===== config.mk =====
export PLATFORM = ihp-sg13g2
export DESIGN_NAME = kyber_bf_unit
export DESIGN_NICKNAME = d
export VERILOG_FILES = /design/src/rtl/kyber_pkg.sv /design/src/rtl/kyber_mod_mul_q.sv /design/src/rtl/kyber_bf_unit.sv
export SDC_FILE = /design/constraint.sdc
export NUM_CORES = 1
export LEC_CHECK = 0
export BUFFER_PORTS_ARGS = -buffer_cell sg13g2_buf_1
export CORE_UTILIZATION = 50
export CTS_CLUSTER_DIAMETER = 50
export DETAILED_ROUTE_END_ITERATION = 16
export GPL_TIMING_DRIVEN = 1
export PLACE_DENSITY = 0.63
export SLEW_MARGIN = 10
export SYNTH_ARGS = -nofsm -noshare
export SYNTH_HDL_FRONTEND = slang
export SYNTH_HIERARCHICAL = 1
export SYNTH_SLANG_ARGS = --single-unit

===== constraint.sdc =====
create_clock -name clk -period 12.4 [get_ports clk]
set_clock_uncertainty 0.15 [all_clocks]
set_input_delay 3.72 -clock clk [delete_from_list [all_inputs] [get_ports clk]]
set_output_delay 3.72 -clock clk [all_outputs]
set_load 0.01 [all_outputs]

===== src/rtl/kyber_pkg.sv =====
// Shared constants and types for the Kyber butterfly datapath.
//   Q, W               default modulus and coefficient width
//   bf_mode_e          butterfly operation selector (CT, GS, GS_HALF, BYPASS)
//   barrett_m()        floor(2^(2*w) / q), the Barrett multiplier
//   BARRETT_K/M, INV2  derived constants for the default Q/W
package kyber_pkg;

    localparam int unsigned Q = 3329;
    localparam int unsigned W = 12;

    typedef enum logic [1:0] {
        ModeCt     = 2'd0,
        ModeGs     = 2'd1,
        ModeGsHalf = 2'd2,
        ModeBypass = 2'd3
    } bf_mode_e;

    function automatic int unsigned barrett_m(input int unsigned q, input int unsigned w);
        longint unsigned num;
        num = 64'd1 << (2 * w);
        return 32'(num / 64'(q));
    endfunction

    localparam int unsigned BARRETT_K = 2 * W;
    localparam int unsigned BARRETT_M = barrett_m(Q, W);
    localparam int unsigned INV2      = (Q + 1) / 2;

endpackage


===== src/rtl/kyber_mod_mul_q.sv =====
// Combinational Barrett reduction of a product x < Q^2 to a canonical residue.
//   x  in   2*W  product to reduce
//   r  out  W    x mod Q, in [0, Q-1]
module kyber_mod_mul_q #(
    parameter int unsigned Q = kyber_pkg::Q,
    parameter int unsigned W = kyber_pkg::W
) (
    input  logic [2*W-1:0] x,
    output logic [W-1:0]   r
);
    import kyber_pkg::*;

    localparam int unsigned    K  = 2 * W;
    localparam logic [4*W-1:0] MW = (4 * W)'(barrett_m(Q, W));

    logic [4*W-1:0] prod;
    logic [W-1:0]   quot;
    logic [2*W-1:0] qq;
    logic [2*W-1:0] rr;
    logic [W:0]     r1;

    // quot underestimates x/Q by at most one, so rr < 2Q and one subtract suffices.
    always_comb begin
        prod = {{(2 * W){1'b0}}, x} * MW;
        quot = W'(prod >> K);
        qq   = {{W{1'b0}}, quot} * (2 * W)'(Q);
        rr   = x - qq;
        r1   = (W + 1)'(rr);
        r    = (r1 >= (W + 1)'(Q)) ? W'(r1 - (W + 1)'(Q)) : W'(r1);
    end

endmodule


===== src/rtl/kyber_bf_unit.sv =====
// Pipelined multi-lane Kyber butterfly (CT forward, GS inverse, GS with halving,
// bypass) with a valid/ready handshake and full backpressure. Latency 3 cycles.
//   clk, rst_n             clock, synchronous active-low reset
//   in_valid/in_ready      input handshake; mode, a_in, b_in, zeta_in sampled on accept
//   out_valid/out_ready    output handshake; a_out, b_out held while stalled
//   mode_err               sticky, set when a BYPASS (mode=3) beat is accepted
module kyber_bf_unit #(
    parameter int unsigned Q     = kyber_pkg::Q,
    parameter int unsigned W     = kyber_pkg::W,
    parameter int unsigned LANES = 1
) (
    input  logic               clk,
    input  logic               rst_n,
    input  logic               in_valid,
    output logic               in_ready,
    input  logic [1:0]         mode,
    input  logic [LANES*W-1:0] a_in,
    input  logic [LANES*W-1:0] b_in,
    input  logic [LANES*W-1:0] zeta_in,
    output logic               out_valid,
    input  logic               out_ready,
    output logic [LANES*W-1:0] a_out,
    output logic [LANES*W-1:0] b_out,
    output logic               mode_err
);
    import kyber_pkg::*;

    localparam logic [W-1:0] QW = W'(Q);

    function automatic logic [W-1:0] add_mod(input logic [W-1:0] x, input logic [W-1:0] y);
        logic [W:0] s;
        s = {1'b0, x} + {1'b0, y};
        if (s >= {1'b0, QW}) s = s - {1'b0, QW};
        return W'(s);
    endfunction

    // Wraps modulo 2^W, which is harmless because the true result is below Q.
    function automatic logic [W-1:0] sub_mod(input logic [W-1:0] x, input logic [W-1:0] y);
        logic [W-1:0] d;
        d = x - y;
        if (x < y) d = d + QW;
        return d;
    endfunction

    // Multiply by 2^-1 mod Q: odd values are made even by adding the (odd) modulus.
    function automatic logic [W-1:0] half_mod(input logic [W-1:0] x);
        logic [W:0] t;
        t = x[0] ? ({1'b0, x} + {1'b0, QW}) : {1'b0, x};
        return W'(t >> 1);
    endfunction

    logic     adv, accept;
    bf_mode_e in_mode;

    logic     s1_valid_q, s2_valid_q, out_valid_q;
    bf_mode_e s1_mode_q, s2_mode_q;
    logic     mode_err_q;

    logic [W-1:0]   s1_a_d [LANES];
    logic [W-1:0]   s1_b_d [LANES];
    logic [W-1:0]   s1_a_q [LANES];
    logic [W-1:0]   s1_b_q [LANES];
    logic [W-1:0]   s1_z_q [LANES];
    logic [W-1:0]   s2_a_q [LANES];
    logic [W-1:0]   s2_b_q [LANES];
    logic [2*W-1:0] s2_p_q [LANES];
    logic [W-1:0]   red    [LANES];
    logic [W-1:0]   s3_a_d [LANES];
    logic [W-1:0]   s3_b_d [LANES];

    logic [LANES*W-1:0] a_out_q, b_out_q;

    assign adv       = out_ready | ~out_valid_q;
    assign in_ready  = adv;
    assign accept    = in_valid & adv;
    assign in_mode   = bf_mode_e'(mode);
    assign out_valid = out_valid_q;
    assign a_out     = a_out_q;
    assign b_out     = b_out_q;
    assign mode_err  = mode_err_q;

    // S1 front end: GS modes turn (a, b) into (a+b, a-b) before the multiply.
    always_comb begin
        for (int i = 0; i < LANES; i++) begin
            s1_a_d[i] = a_in[i*W +: W];
            s1_b_d[i] = b_in[i*W +: W];
            if (in_mode == ModeGs || in_mode == ModeGsHalf) begin
                s1_a_d[i] = add_mod(a_in[i*W +: W], b_in[i*W +: W]);
                s1_b_d[i] = sub_mod(a_in[i*W +: W], b_in[i*W +: W]);
            end
        end
    end

    for (genvar gi = 0; gi < LANES; gi++) begin : g_lane
        kyber_mod_mul_q #(
            .Q(Q),
            .W(W)
        ) u_red (
            .x(s2_p_q[gi]),
            .r(red[gi])
        );
    end

    // S3 back end: red is b*zeta (CT) or (a-b)*zeta (GS) reduced mod Q.
    always_comb begin
        for (int i = 0; i < LANES; i++) begin
            s3_a_d[i] = s2_a_q[i];
            s3_b_d[i] = s2_b_q[i];
            unique case (s2_mode_q)
                ModeCt: begin
                    s3_a_d[i] = add_mod(s2_a_q[i], red[i]);
                    s3_b_d[i] = sub_mod(s2_a_q[i], red[i]);
                end
                ModeGs: begin
                    s3_a_d[i] = s2_a_q[i];
                    s3_b_d[i] = red[i];
                end
                ModeGsHalf: begin
                    s3_a_d[i] = half_mod(s2_a_q[i]);
                    s3_b_d[i] = half_mod(red[i]);
                end
                ModeBypass: begin
                    s3_a_d[i] = s2_a_q[i];
                    s3_b_d[i] = s2_b_q[i];
                end
            endcase
        end
    end

    always_ff @(posedge clk) begin
        if (!rst_n) begin
            s1_valid_q  <= 1'b0;
            s2_valid_q  <= 1'b0;
            out_valid_q <= 1'b0;
            s1_mode_q   <= ModeCt;
            s2_mode_q   <= ModeCt;
            mode_err_q  <= 1'b0;
            a_out_q     <= '0;
            b_out_q     <= '0;
            for (int i = 0; i < LANES; i++) begin
                s1_a_q[i] <= '0;
                s1_b_q[i] <= '0;
                s1_z_q[i] <= '0;
                s2_a_q[i] <= '0;
                s2_b_q[i] <= '0;
                s2_p_q[i] <= '0;
            end
        end else begin
            if (accept && in_mode == ModeBypass) mode_err_q <= 1'b1;
            // The whole pipe moves as one; a stalled output freezes every stage.
            if (adv) begin
                s1_valid_q  <= in_valid;
                s2_valid_q  <= s1_valid_q;
                out_valid_q <= s2_valid_q;
                if (in_valid) begin
                    s1_mode_q <= in_mode;
                    for (int i = 0; i < LANES; i++) begin
                        s1_a_q[i] <= s1_a_d[i];
                        s1_b_q[i] <= s1_b_d[i];
                        s1_z_q[i] <= zeta_in[i*W +: W];
                    end
                end
                if (s1_valid_q) begin
                    s2_mode_q <= s1_mode_q;
                    for (int i = 0; i < LANES; i++) begin
                        s2_a_q[i] <= s1_a_q[i];
                        s2_b_q[i] <= s1_b_q[i];
                        s2_p_q[i] <= {{W{1'b0}}, s1_b_q[i]} * {{W{1'b0}}, s1_z_q[i]};
                    end
                end
                if (s2_valid_q) begin
                    for (int i = 0; i < LANES; i++) begin
                        a_out_q[i*W +: W] <= s3_a_d[i];
                        b_out_q[i*W +: W] <= s3_b_d[i];
                    end
                end
            end
        end
    end

endmodule


# Yosys cells after proc, flatten, opt, wreduce, memory -nomap -nowiden
# Memory sizes are Yosys's and may differ from the RTL's.
# Cells that the tools add are included.
op_classes:
  add_sub_neg: 12
  multipliers: 3
  n_div: 0
  order_cmp: 5
  eq_ne: 6
  shifts: 0
  mux: 32
  bitwise: 3
  n_reduce_logical: 13
op_table:
  columns: ["cell", "n"]
  rows:
  - ["$mux 12", 12]
  - ["$reduce_or 12->1", 5]
  - ["$pmux 12 s4", 1]
  - ["$ge 13x12->1 const B", 3]
  - ["$mul 24x13->36 const B", 1]
  - ["$pmux 12 s3", 1]
  - ["$sub 12x12->12 const B", 3]
  - ["$add 12x12->13", 2]
  - ["$add 12x12->13 const B", 2]
  - ["$mux 13", 2]
  - ["$add 12x12->12 const B", 2]
  - ["$lt 12x12->1", 2]
  - ["$mul 12x12->24", 1]
  - ["$mux 24", 1]
  - ["$reduce_or 24->1", 1]
  - ["$sub 12x12->12", 2]
  - ["$mux 1", 15]
  - ["$mul 12x12->13 const B", 1]
  - ["$sub 13x13->13", 1]
  - ["$eq 2x2->1 const B", 4]
  - ["$reduce_and 2->1", 3]
  - ["$eq 2x1->1 const B", 2]
  - ["$logic_not 2->1", 1]
  - ["$reduce_or 2->1", 1]
  - ["5 further kinds", 5]
word_totals:
  ff_bits: 32
  latchBits: 0
  mem_bits_rw: 84
  romBits: 0
  wordCells: 88
  n_memories: 6
memory_table:
  columns: ["name", "words", "width", "rd", "rd_clocked_by_memory_dff", "write_ports", "line", "rtl"]
  rows:
  - ["s2_p_q", 1, 24, 1, 0, 1, "kyber_bf_unit.sv:66", "logic [2*W-1:0] s2_p_q [LANES];"]
  - ["s1_a_q", 1, 12, 1, 0, 1, "kyber_bf_unit.sv:61", "logic [W-1:0] s1_a_q [LANES];"]
  - ["s1_b_q", 1, 12, 1, 0, 1, "kyber_bf_unit.sv:62", "logic [W-1:0] s1_b_q [LANES];"]
  - ["s1_z_q", 1, 12, 1, 0, 1, "kyber_bf_unit.sv:63", "logic [W-1:0] s1_z_q [LANES];"]
  - ["s2_a_q", 1, 12, 1, 0, 1, "kyber_bf_unit.sv:64", "logic [W-1:0] s2_a_q [LANES];"]
  - ["s2_b_q", 1, 12, 1, 0, 1, "kyber_bf_unit.sv:65", "logic [W-1:0] s2_b_q [LANES];"]

# Depth between registers and ports, before layout
# Gate-level depths: netlist of run 1.
# An unclocked memory read counts as a cell.
depth:
  word_depth: 10
  depth_mapped: 67
  ltp_nobuf: 47

# Cells and area by module
# The synthesis of run 1 kept the hierarchy.
modules_own_cells:
  columns: ["mod", "instances", "cells_each", "area_each_um2", "seq_area_each_um2"]
  rows:
  - ["kyber_bf_unit", 1, 2440, 28651.0, 5682.7]
  - ["kyber_mod_mul_q", 1, 2009, 21077.8, 0.0]

# Least setup slack after synthesis of run 1
# OpenSTA, ideal clock, no wires.
synth_timing:
  path_type: "input-to-output"
  from: "input port out_ready"
  to: "output port in_ready"
  arrival_ns: 4.016
  t_required_ns: 8.530
  setup_slack_ns: 4.514
  stages: 3
  n_path_buf: 2
  cell_sequence: "nand2b_1 buf_1 buf_1"
synth_via:
  elab_chain_len: 1
synth_rtl:
  columns: ["item", "line", "rtl"]
  rows:
  - ["start, declared", "kyber_bf_unit.sv:21", "input logic out_ready,"]
  - ["$or 1x1->1", "kyber_bf_unit.sv:73", "assign adv = out_ready | ~out_valid_q;"]
  - ["end, declared", "kyber_bf_unit.sv:15", "output logic in_ready,"]
# No other way between the ends.

==> run_results.csv, run 1 <==
group,metric,value,unit
clock_network,cts_htree_levels,5,
clock_network,clk_path_buf_depth,3,
timing,hold_violations,0,
synthesis,ys_types,41,
placed_design,place.gp.congestion,0.496,
floorplanning,ios,69,
placed_design,numPortBuffers,68,
timing,whs,0.132,ns
setup_path,crit_arrival,9.87,ns
status,violations,"fanout limit",
timing,rsz0062_at_grt,"false",
floorplanning,core.rowCount,83,
cells_and_area,finalNetCount,4543,
synthesis,ys_seq_elements,116,
setup_path,end_kind,"register",
synthesis,yosys.area.top_type,"xnor2_1",
cells_and_area,final_area,50100,µm²
setup_path,cp_slowest_cell,"nor3_1",
setup_path,crit_path_max_fanout,8,
cells_and_area,drive_above_1_share,2.04,%
clock_network,clkTransAtPathRegs,0.02,ns
timing,fin_crit,9.85,ns
synthesis,ys_seq_area_share,11.4,%
placed_design,hpwl,90.3,mm
cells_and_area,final_util,50.7,%
global_route,grt_usage,11.4,%
clock_network,hold_buffers,0,
clock_network,post_cts_resized,0,
timing,period_share,79.4,%
floorplanning,core-area,98800,µm²
status,status,"finished with violations",
clock_network,cts_buffers,49,
timing,fin_tns_setup,0,ns
routing,drt_first_pass_iters,5,
setup_path,crit_path_frequent_cell,"o21ai_1",
routing,first_iter_violations,1837,
clock_network,clock_sinks,116,
timing,worst_pin_slew,0.648,ns
synthesis,avgSynthCellArea,11.2,µm²
routing,postRouteAntennaNets,0,
global_route,grt_first_pass_wirelength,172,mm
routing,viasPerCell,6.47,
timing,fanout_violations,1,
routing,post_drt_wl_per_cell,24.2,µm
cells_and_area,fillCellCount,6224,
routing,vias,29199,
cells_and_area,area_delta_synth_final,0.744,%
timing,slew_headroom,74.2,%
routing,wirelength,109,mm
setup_path,critPathMaxStageDelay,0.51,ns
synthesis,synthTopCellsByArea,"xnor2_1 14%, dfrbpq_1 11%, o21ai_1 8.7%",
timing,setup_violations,0,
setup_path,cp-start-kind,"register",
synthesis,netlist_top_cells_count,"519 x nand2_1, 489 x xnor2_1, 475 x o21ai_1",
floorplanning,nWellTaps,0,
hold_path,hold_class,"reg -> reg",
clock_network,clock_latency,0.29,ns
floorplanning,die_area,123000,µm²
routing,post-route-drc-count,0,
job,cap_viol_max_count,0,
setup_path,criticalPathCategory,"reg -> reg",
power_and_ir_drop,p_leak,3210,nW
synthesis,syn_inst,4449,
power_and_ir_drop,power_density,72.4,nW/µm²
power_and_ir_drop,max-vdd-ir-drop,5.13,mV
global_route,grt_antenna_before_repair,0,
floorplanning,die_y,350,µm
clock_network,cts_tree,"done",
synthesis,syn_area,49700,µm²
synthesis,synth.most_common_cell,"nand2_1",
global_route,grt_overflow,0,
clock_network,cts-root-buf,"buf_16",
setup_path,crit_required,12.42,ns
setup_path,reg2reg_slack,2.55,ns
global_route,grt_pass1_vias,27540,
placed_design,dpl_cell_area,47800,µm²
floorplanning,die_w,350,µm
timing,max_freq,102,MHz
global_route,grt_max_degree,17,
timing,final_max_slew_viol_count,0,
floorplanning,initial_core_util,50.3,%
synthesis,synth_top_area_share,14.3,%
cells_and_area,antennaDiodeCount,0,
synthesis,synth_top_flop_cell,"dfrbpq_1",
synthesis,synth_warnings,4,
clock_network,cts_setup_buffers,0,
==> cell type report <==
type	count	area (µm²)	area share, %
Clock buffer	49	2220	4.44
Clock inverter	12	65.3	0.130
Inverter	182	1010	2.02
Multi-Input combinational cell	3625	37300	74.4
Tie cell	116	842	1.68
Sequential cell	116	5680	11.3
Timing Repair Buffer	411	2980	5.95
==> metrics by stage <==
step | power [W] | instances | worst slack (ns)
finish | 0.00363 | 4511 | 2.55
global route | 0.00387 | 4511 | 1.71
CTS | 0.00359 | 4511 | 2.77
detailed placement | 0.00280 | 4450 | 2.79
global placement | 0.00280 | 4450 | 3.11
floorplan | 0.00245 | 4564 | 4.51
==> layout by cell type, fill, tap and decap left out, types with 70 or more instances in the layout <==
cell type,synthesis,routed
nor2b_1,99,99
xor2_1,148,148
nand3_1,120,120
or2_1,99,99
nand4_1,70,70
a21oi_1,323,323
inv_1,173,185
a22oi_1,150,150
nor2_1,329,329
nand2b_1,134,134
o21ai_1,475,475
and2_1,128,128
a21o_1,86,86
a221oi_1,102,102
xnor2_1,489,489
dfrbpq_1,116,116
buf_1,283,411
tiehi,1,116
nor3_1,103,103
nand2_1,519,519
==> registers in the layout, summed over array words and instances, names as in the netlist <==
register / count
s2_valid_q: 1
s1_valid_q: 1
s1_z_q: 12
s1_a_q: 12
s2_b_q: 12
s2_p_q: 24
s1_mode_q: 2
mode_err: 1
a_out: 12
s2_a_q: 12
out_valid: 1
b_out: 12
s2_mode_q: 2
s1_b_q: 12
==> metal layers <==
| layer | track usage, % | wire length [µm] | vias up |
|---|---|---|---|
| Metal1 | - | - | 15002 |
| Metal3 | 17.6 | 47200 | 846 |
| Metal2 | 28.6 | 56100 | 13343 |
| Metal5 | 0 | 29 | - |
| Metal4 | 0.223 | 5730 | 8 |
==> critical path: cells and delay by family (launching register included) <==
kind	cells	cell delay, ns
buffers and inverters	6	1.27
AOI/OAI and AO/OA	23	4.39
DFF	1	0.27
and+or+nand+nor	17	2.69
xor gates and xnor gates	4	0.82
muxes	1	0.14
==> where the power goes <==
| part | switching [W] | internal, W |
|---|---|---|
| combinational | 0.00142 | 0.000871 |
| sequential | 0.0000187 | 0.000546 |
| clock | 0.000197 | 0.000574 |
==> cell families after synthesis <==
logic type	after synthesis	share of synthesized area, %
buf+inv	707	13.6
compound gates	1142	23.2
other cells	1	0.0146
flops	116	11.4
mux	53	1.93
xor+xnor	637	18.6
simple gates	1793	31.3
==> final timing paths <==
check | from | to | depth (start not counted)
hold / removal | s1_a_q[0][9] | s1_a_q[0][9] | 2
hold reg to reg | s1_a_q[0][9] | s1_a_q[0][9] | 2
setup reg to reg | s2_p_q[0][5] | a_out[6] | 51
setup / recovery | s2_p_q[0][5] | a_out[6] | 51
(Power assumes the default switching activity.)
==> run 2: changes to the inputs <==
PLACE_DENSITY = 0.66   (was 0.63)
clock period = 8.59 ns   (was 12.4 ns; I/O delays follow)
==> run_results.csv, run 2 (synthesis results as in run 1) <==
group,metric,value,unit
global_route,grt_antenna_before_repair,0,
timing,setup_violations,0,
timing,fin_tns_setup,0,ns
routing,post_drt_wl_per_cell,24.2,µm
floorplanning,core-area,98800,µm²
hold_path,hold_class,"reg -> reg",
status,violations,"fanout limit",
setup_path,cp-start-kind,"register",
timing,slew_headroom,75.4,%
global_route,grt_first_pass_wirelength,174,mm
timing,final_max_slew_viol_count,0,
clock_network,cts_htree_levels,5,
setup_path,cpLargestDelayFamily,"compound AO/OA/AOI/OAI gates",
floorplanning,die_y,350,µm
placed_design,numPortBuffers,68,
timing,period_share,93.7,%
routing,drt_first_pass_iters,5,
routing,viasPerCell,6.47,
global_route,grt_overflow,0,
setup_path,crit_arrival,8.07,ns
cells_and_area,fillCellCount,6174,
timing,fin_crit,8.05,ns
floorplanning,die_area,123000,µm²
clock_network,clkTransAtPathRegs,0.02,ns
global_route,grt_max_degree,17,
global_route,grt_usage,11.4,%
cells_and_area,final_cell_mix,"518 x nand2_1, 489 x xnor2_1, 475 x o21ai_1, 443 x buf_1, 328 x nor2_1",
routing,post-route-drc-count,0,
cells_and_area,drive_above_1_share,3.21,%
job,cap_viol_max_count,0,
clock_network,clk_path_buf_depth,3,
clock_network,clock_latency,0.30,ns
timing,fanout_violations,1,
setup_path,criticalPathCategory,"reg -> reg",
cells_and_area,area_delta_synth_final,2.17,%
placed_design,place.gp.congestion,0.503,
setup_path,crit_path_frequent_cell,"o21ai_1",
routing,postRouteAntennaNets,0,
cells_and_area,final_util,51.4,%
setup_path,end_kind,"register",
cells_and_area,finalNetCount,4617,
clock_network,cts_buffers,49,
cells_and_area,regMostFlops,"s2_p_q",
routing,wirelength,111,mm
timing,max_freq,124,MHz
clock_network,hold_buffers,0,
timing,hold_violations,0,
setup_path,cp_slowest_cell,"dfrbpq_1",
clock_network,cts_tree,"done",
timing,worst_pin_slew,0.617,ns
clock_network,cts-root-buf,"buf_16",
floorplanning,nWellTaps,0,
floorplanning,core.rowCount,83,
floorplanning,initial_core_util,50.3,%
cells_and_area,antennaDiodeCount,0,
setup_path,critPathMaxStageDelay,0.26,ns
cells_and_area,final_common_cell,"nand2_1",
clock_network,clock_sinks,116,
power_and_ir_drop,p_leak,3180,nW
setup_path,worst-path-buf-inv,9,
power_and_ir_drop,max-vdd-ir-drop,4.62,mV
cells_and_area,largest_reg_flops,24,
floorplanning,die_w,350,µm
floorplanning,ios,69,
routing,vias,29662,
setup_path,crit_path_max_fanout,8,
global_route,grt_pass1_vias,27780,
power_and_ir_drop,power_density,103,nW/µm²
routing,first_iter_violations,2057,
setup_path,crit_required,8.61,ns
placed_design,hpwl,90.7,mm
status,status,"finished with violations",
run 2: path summary, 6_finish.rpt:
check,endpoint,slack (ns),from,depth (start not counted)
worst max-delay path,b_out[11],0.54,s2_p_q[0][9],52
worst min-delay path,s1_a_q[0][4],0.13,s1_a_q[0][4],2
worst max register to register,b_out[11],0.54,s2_p_q[0][9],52
worst min register to register,s1_a_q[0][4],0.13,s1_a_q[0][4],2
run 2: routing by layer:
| layer | GRT usage, % | wire length [µm] | up-vias |
|---|---|---|---|
| Metal1 | - | - | 15162 |
| Metal2 | 28.5 | 56800 | 13557 |
| Metal3 | 18.0 | 47800 | 933 |
| Metal4 | 0.257 | 6120 | 10 |
| Metal5 | 0 | 54 | - |
run 2: area by class of cell:
cell class                 count  area, µm²  share of cell area [%]
inverter                     182       1010                    1.99
tie                          116        842                    1.66
clock inverter                12       65.3                   0.129
sequential                   116       5680                    11.2
timing repair buffer         485       3630                    7.14
multi-input combinational   3625      37400                    73.5
clock buffer                  49       2220                    4.37
run 2: worst register-to-register path, delay by kind of cell (launching register included):
family / cells / stage delay, ns
AOI/OAI and AO/OA: 23 / 3.27
xor gates and xnor gates: 5 / 0.75
buffers and inverters: 9 / 1.32
DFF: 1 / 0.26
and+or+nand+nor: 15 / 2.16
run 2: repair_timing:
action,in CTS,in global routing
gates resized for setup,0,21
endpoints found under the setup margin,0,23
setup buffers,0,33
run 2: per-stage QoR:
stage / cell area [µm²] / setup WS (ns) / total power, W / hold slack [ns] / instances
6_report: 50800 / 0.543 / 0.00522 / 0.131 / 4585
5_1_grt: 50800 / -0.0293 / 0.00557 / 0.144 / 4585
4_1_cts: 50400 / 0.112 / 0.00514 / 0.134 / 4552
3_5_place_dp: 48100 / 0.0985 / 0.00399 / 0.128 / 4491
3_3_place_gp: 48100 / 0.332 / 0.00398 / 0.122 / 4491
2_1_floorplan: 50600 / 1.52 / 0.00354 / 0.112 / 4564
run 2: power breakdown:
| group | switching [W] | internal (W) |
|---|---|---|
| sequential | 0.0000279 | 0.000788 |
| clock | 0.000293 | 0.000829 |
| combinational | 0.00197 | 0.00130 |
| total | 0.00229 | 0.00292 |
==> run 3: changes to the inputs <==
--- a/config.mk
+++ b/config.mk
@@ -15,4 +15,3 @@
 export SYNTH_ARGS = -nofsm -noshare
 export SYNTH_HDL_FRONTEND = slang
-export SYNTH_HIERARCHICAL = 1
 export SYNTH_SLANG_ARGS = --single-unit
--- a/constraint.sdc
+++ b/constraint.sdc
@@ -3,3 +3,3 @@
 set_input_delay 2.577 -clock clk [delete_from_list [all_inputs] [get_ports clk]]
 set_output_delay 2.577 -clock clk [all_outputs]
-set_load 0.01 [all_outputs]
+set_load 0.005 [all_outputs]
==> run_results.csv, run 3 <==
group,metric,value,unit
setup_path,cp_slowest_cell,"nor4_2",
synthesis,ys_seq_area_share,11.4,%
power_and_ir_drop,max-vdd-ir-drop,10.4,mV
clock_network,cts-root-buf,"buf_16",
timing,fin_crit,8.15,ns
clock_network,clk_path_buf_depth,3,
floorplanning,core-area,98800,µm²
synthesis,synth_top_area_share,14.6,%
placed_design,place.gp.congestion,0.529,
timing,final_max_slew_viol_count,0,
synthesis,synth_warnings,1,
clock_network,cts_tree,"done",
floorplanning,die_w,350,µm
timing,fin_tns_setup,0,ns
cells_and_area,antennaDiodeCount,0,
setup_path,crit_required,8.60,ns
synthesis,avgSynthCellArea,11.1,µm²
clock_network,cts_htree_levels,5,
floorplanning,die_area,123000,µm²
timing,hold_violations,0,
timing,max_freq,123,MHz
placed_design,hpwl,90.2,mm
clock_network,cts_buffers,49,
job,cap_viol_max_count,0,
global_route,grt_usage,11.4,%
cells_and_area,finalNetCount,4696,
synthesis,ys_seq_elements,116,
power_and_ir_drop,p_leak,3150,nW
global_route,grt_max_degree,17,
setup_path,worst-path-buf-inv,8,
setup_path,crit_path_max_fanout,8,
synthesis,yosys.area.top_type,"xnor2_1",
synthesis,syn_inst,4464,
routing,vias,29560,
timing,fanout_violations,1,
routing,first_iter_violations,1992,
floorplanning,nWellTaps,0,
cells_and_area,multi_input_area,37500,µm²
floorplanning,die_y,350,µm
synthesis,synth_top_flop_cell,"dfrbpq_1",
timing,slew_headroom,81.6,%
routing,drt_first_pass_iters,5,
synthesis,netlist_top_cells_count,"562 x nand2_1, 499 x xnor2_1, 475 x o21ai_1",
placed_design,numPortBuffers,68,
cells_and_area,final_common_cell,"nand2_1",
routing,postRouteAntennaNets,0,
cells_and_area,largest_reg_flops,24,
setup_path,end_kind,"register",
timing,whs,0.139,ns
hold_path,hold_class,"reg -> reg",
global_route,grt_pass1_vias,27539,
hold_path,hold-path-endpoint,"s1_a_q[0][7]",
clock_network,clock_sinks,116,
global_route,grt_first_pass_wirelength,172,mm
cells_and_area,register_area,5690,µm²
setup_path,criticalPathCategory,"reg -> reg",
synthesis,syn_area,49700,µm²
setup_path,cpLargestDelayFamily,"compound AO/OA/AOI/OAI gates",
hold_path,hp-start,"s1_a_q[0][7]",
routing,post_drt_wl_per_cell,23.8,µm
timing,setup_violations,0,
cells_and_area,final_cell_mix,"562 x nand2_1, 499 x xnor2_1, 480 x buf_1, 475 x o21ai_1, 371 x nor2_1",
setup_path,reg2reg_to,"a_out[0]",
global_route,grt_antenna_before_repair,0,
timing,worst_pin_slew,0.461,ns
routing,post-route-drc-count,0,
setup_path,critPathMaxStageDelay,0.24,ns
floorplanning,core.rowCount,83,
synthesis,synth.most_common_cell,"nand2_1",
floorplanning,initial_core_util,50.3,%
cells_and_area,regMostFlops,"s2_p_q",
cells_and_area,fillCellCount,6132,
global_route,grt_overflow,0,
setup_path,reg2reg_slack,0.44,ns
setup_path,rr_startpoint,"s2_p_q[0][5]",
power_and_ir_drop,power_density,130,nW/µm²
status,status,"finished with violations",
routing,wirelength,111,mm
status,violations,"fanout limit",
synthesis,ys_types,43,
hold_path,whs_path_depth,2,
floorplanning,ios,69,
timing,period_share,94.9,%
clock_network,clock_latency,0.29,ns
setup_path,r2r_cells,54,
cells_and_area,drive_above_1_share,4.42,%
setup_path,crit_arrival,8.16,ns
clock_network,clkTransAtPathRegs,0.02,ns
synthesis,synthTopCellsByArea,"xnor2_1 15%, dfrbpq_1 11%, o21ai_1 8.7%",
setup_path,cp-start-kind,"register",
cells_and_area,area_delta_synth_final,3.82,%
routing,viasPerCell,6.34,
setup_path,crit_path_frequent_cell,"o21ai_1",
-- run 3: cell count changes after synthesis, moves of 12 or more --
cell / previous run / this run
nor2_1: 329 / 373
nand2_1: 519 / 562
nand4_1: 70 / 28
a21o_1: 86 / 119
buf_1: 283 / 305
nand3_1: 120 / 98
nor3_1: 103 / 83
nand2b_1: 134 / 116
a221oi_1: 102 / 87
xor2_1: 148 / 163
buf_2: 109 / 97
or2_1: 99 / 111
-- run 3: worst max path at each step --
stage,start,end,slack [ns],cells after the start
finish,s2_p_q[0][5],a_out[0],0.44,54
global placement,s2_p_q[0][7],a_out[1],0.19,52
detailed placement,s2_p_q[0][2],a_out[1],0.1,50
CTS,s2_p_q[0][13],a_out[1],0.08,51
global route,s2_p_q[0][5],a_out[1],-0.10,56
floorplan,s2_p_q[0][7],a_out[5],1.64,57
-- run 3: timing repair --
action                                  4_1_cts  5_1_grt
setup buffers                                 0      119
resized for setup                             0       49
hold buffers                                  0        0
endpoints found under the setup margin        0       23
-- run 3: power breakdown --
part,switching (W),total [W],internal (W)
clock network,0.000283,0.00111,0.000829
logic,0.00289,0.00476,0.00188
registers,0.0000346,0.000847,0.000812
-- run 3: layer usage --
metal	share of wire [%]	global-route usage, %	wire (µm)
Metal5	0.11	0	124
Metal4	6.2	0.583	6850
Metal3	43	18.1	48000
Metal2	50	27.8	55900
-- run 3: cell type report --
type,instances,share of cell area [%]
clock buffers,49,4.31
clock inverters,12,0.127
inverters,177,1.93
multi-input cells,3643,72.8
flip-flops and latches,116,11.0
tie cells,116,1.63
repair buffers,551,8.18
-- run 3: worst reg2reg max path: cells and delay by family (launching register included) --
family / cells / stage delay [ns]
DFF: 1 / 0.22
AOI/OAI and AO/OA: 24 / 3.11
xor gates and xnor gates: 8 / 1.20
buffers and inverters: 8 / 1.08
and+or+nand+nor: 14 / 2.24
-- run 3: logic make-up (layout without fill, tap and decap cells) --
| logic type | after synthesis | count (layout) | synth area share, % |
|---|---|---|---|
| xor+xnor | 662 | 662 | 19.3 |
| flops | 116 | 116 | 11.4 |
| buf+inv | 704 | 789 | 13.1 |
| mux | 49 | 49 | 1.91 |
| compound gates | 1151 | 1151 | 23.5 |
| other cells | 1 | 116 | 0.0146 |
| simple gates | 1781 | 1781 | 30.7 |
-- run 3: per-stage QoR --
step	area (µm²)	setup WS (ns)	power (W)	instances	utilization, %
detailed placement	48200	0.0986	0.00539	4484	48.8
global placement	48200	0.191	0.00538	4484	48.8
floorplan	50500	1.64	0.00476	4579	-
finish	51600	0.439	0.00672	4664	52.2
CTS	50400	0.0782	0.00654	4545	51.1
global route	51600	-0.101	0.00720	4664	52.2
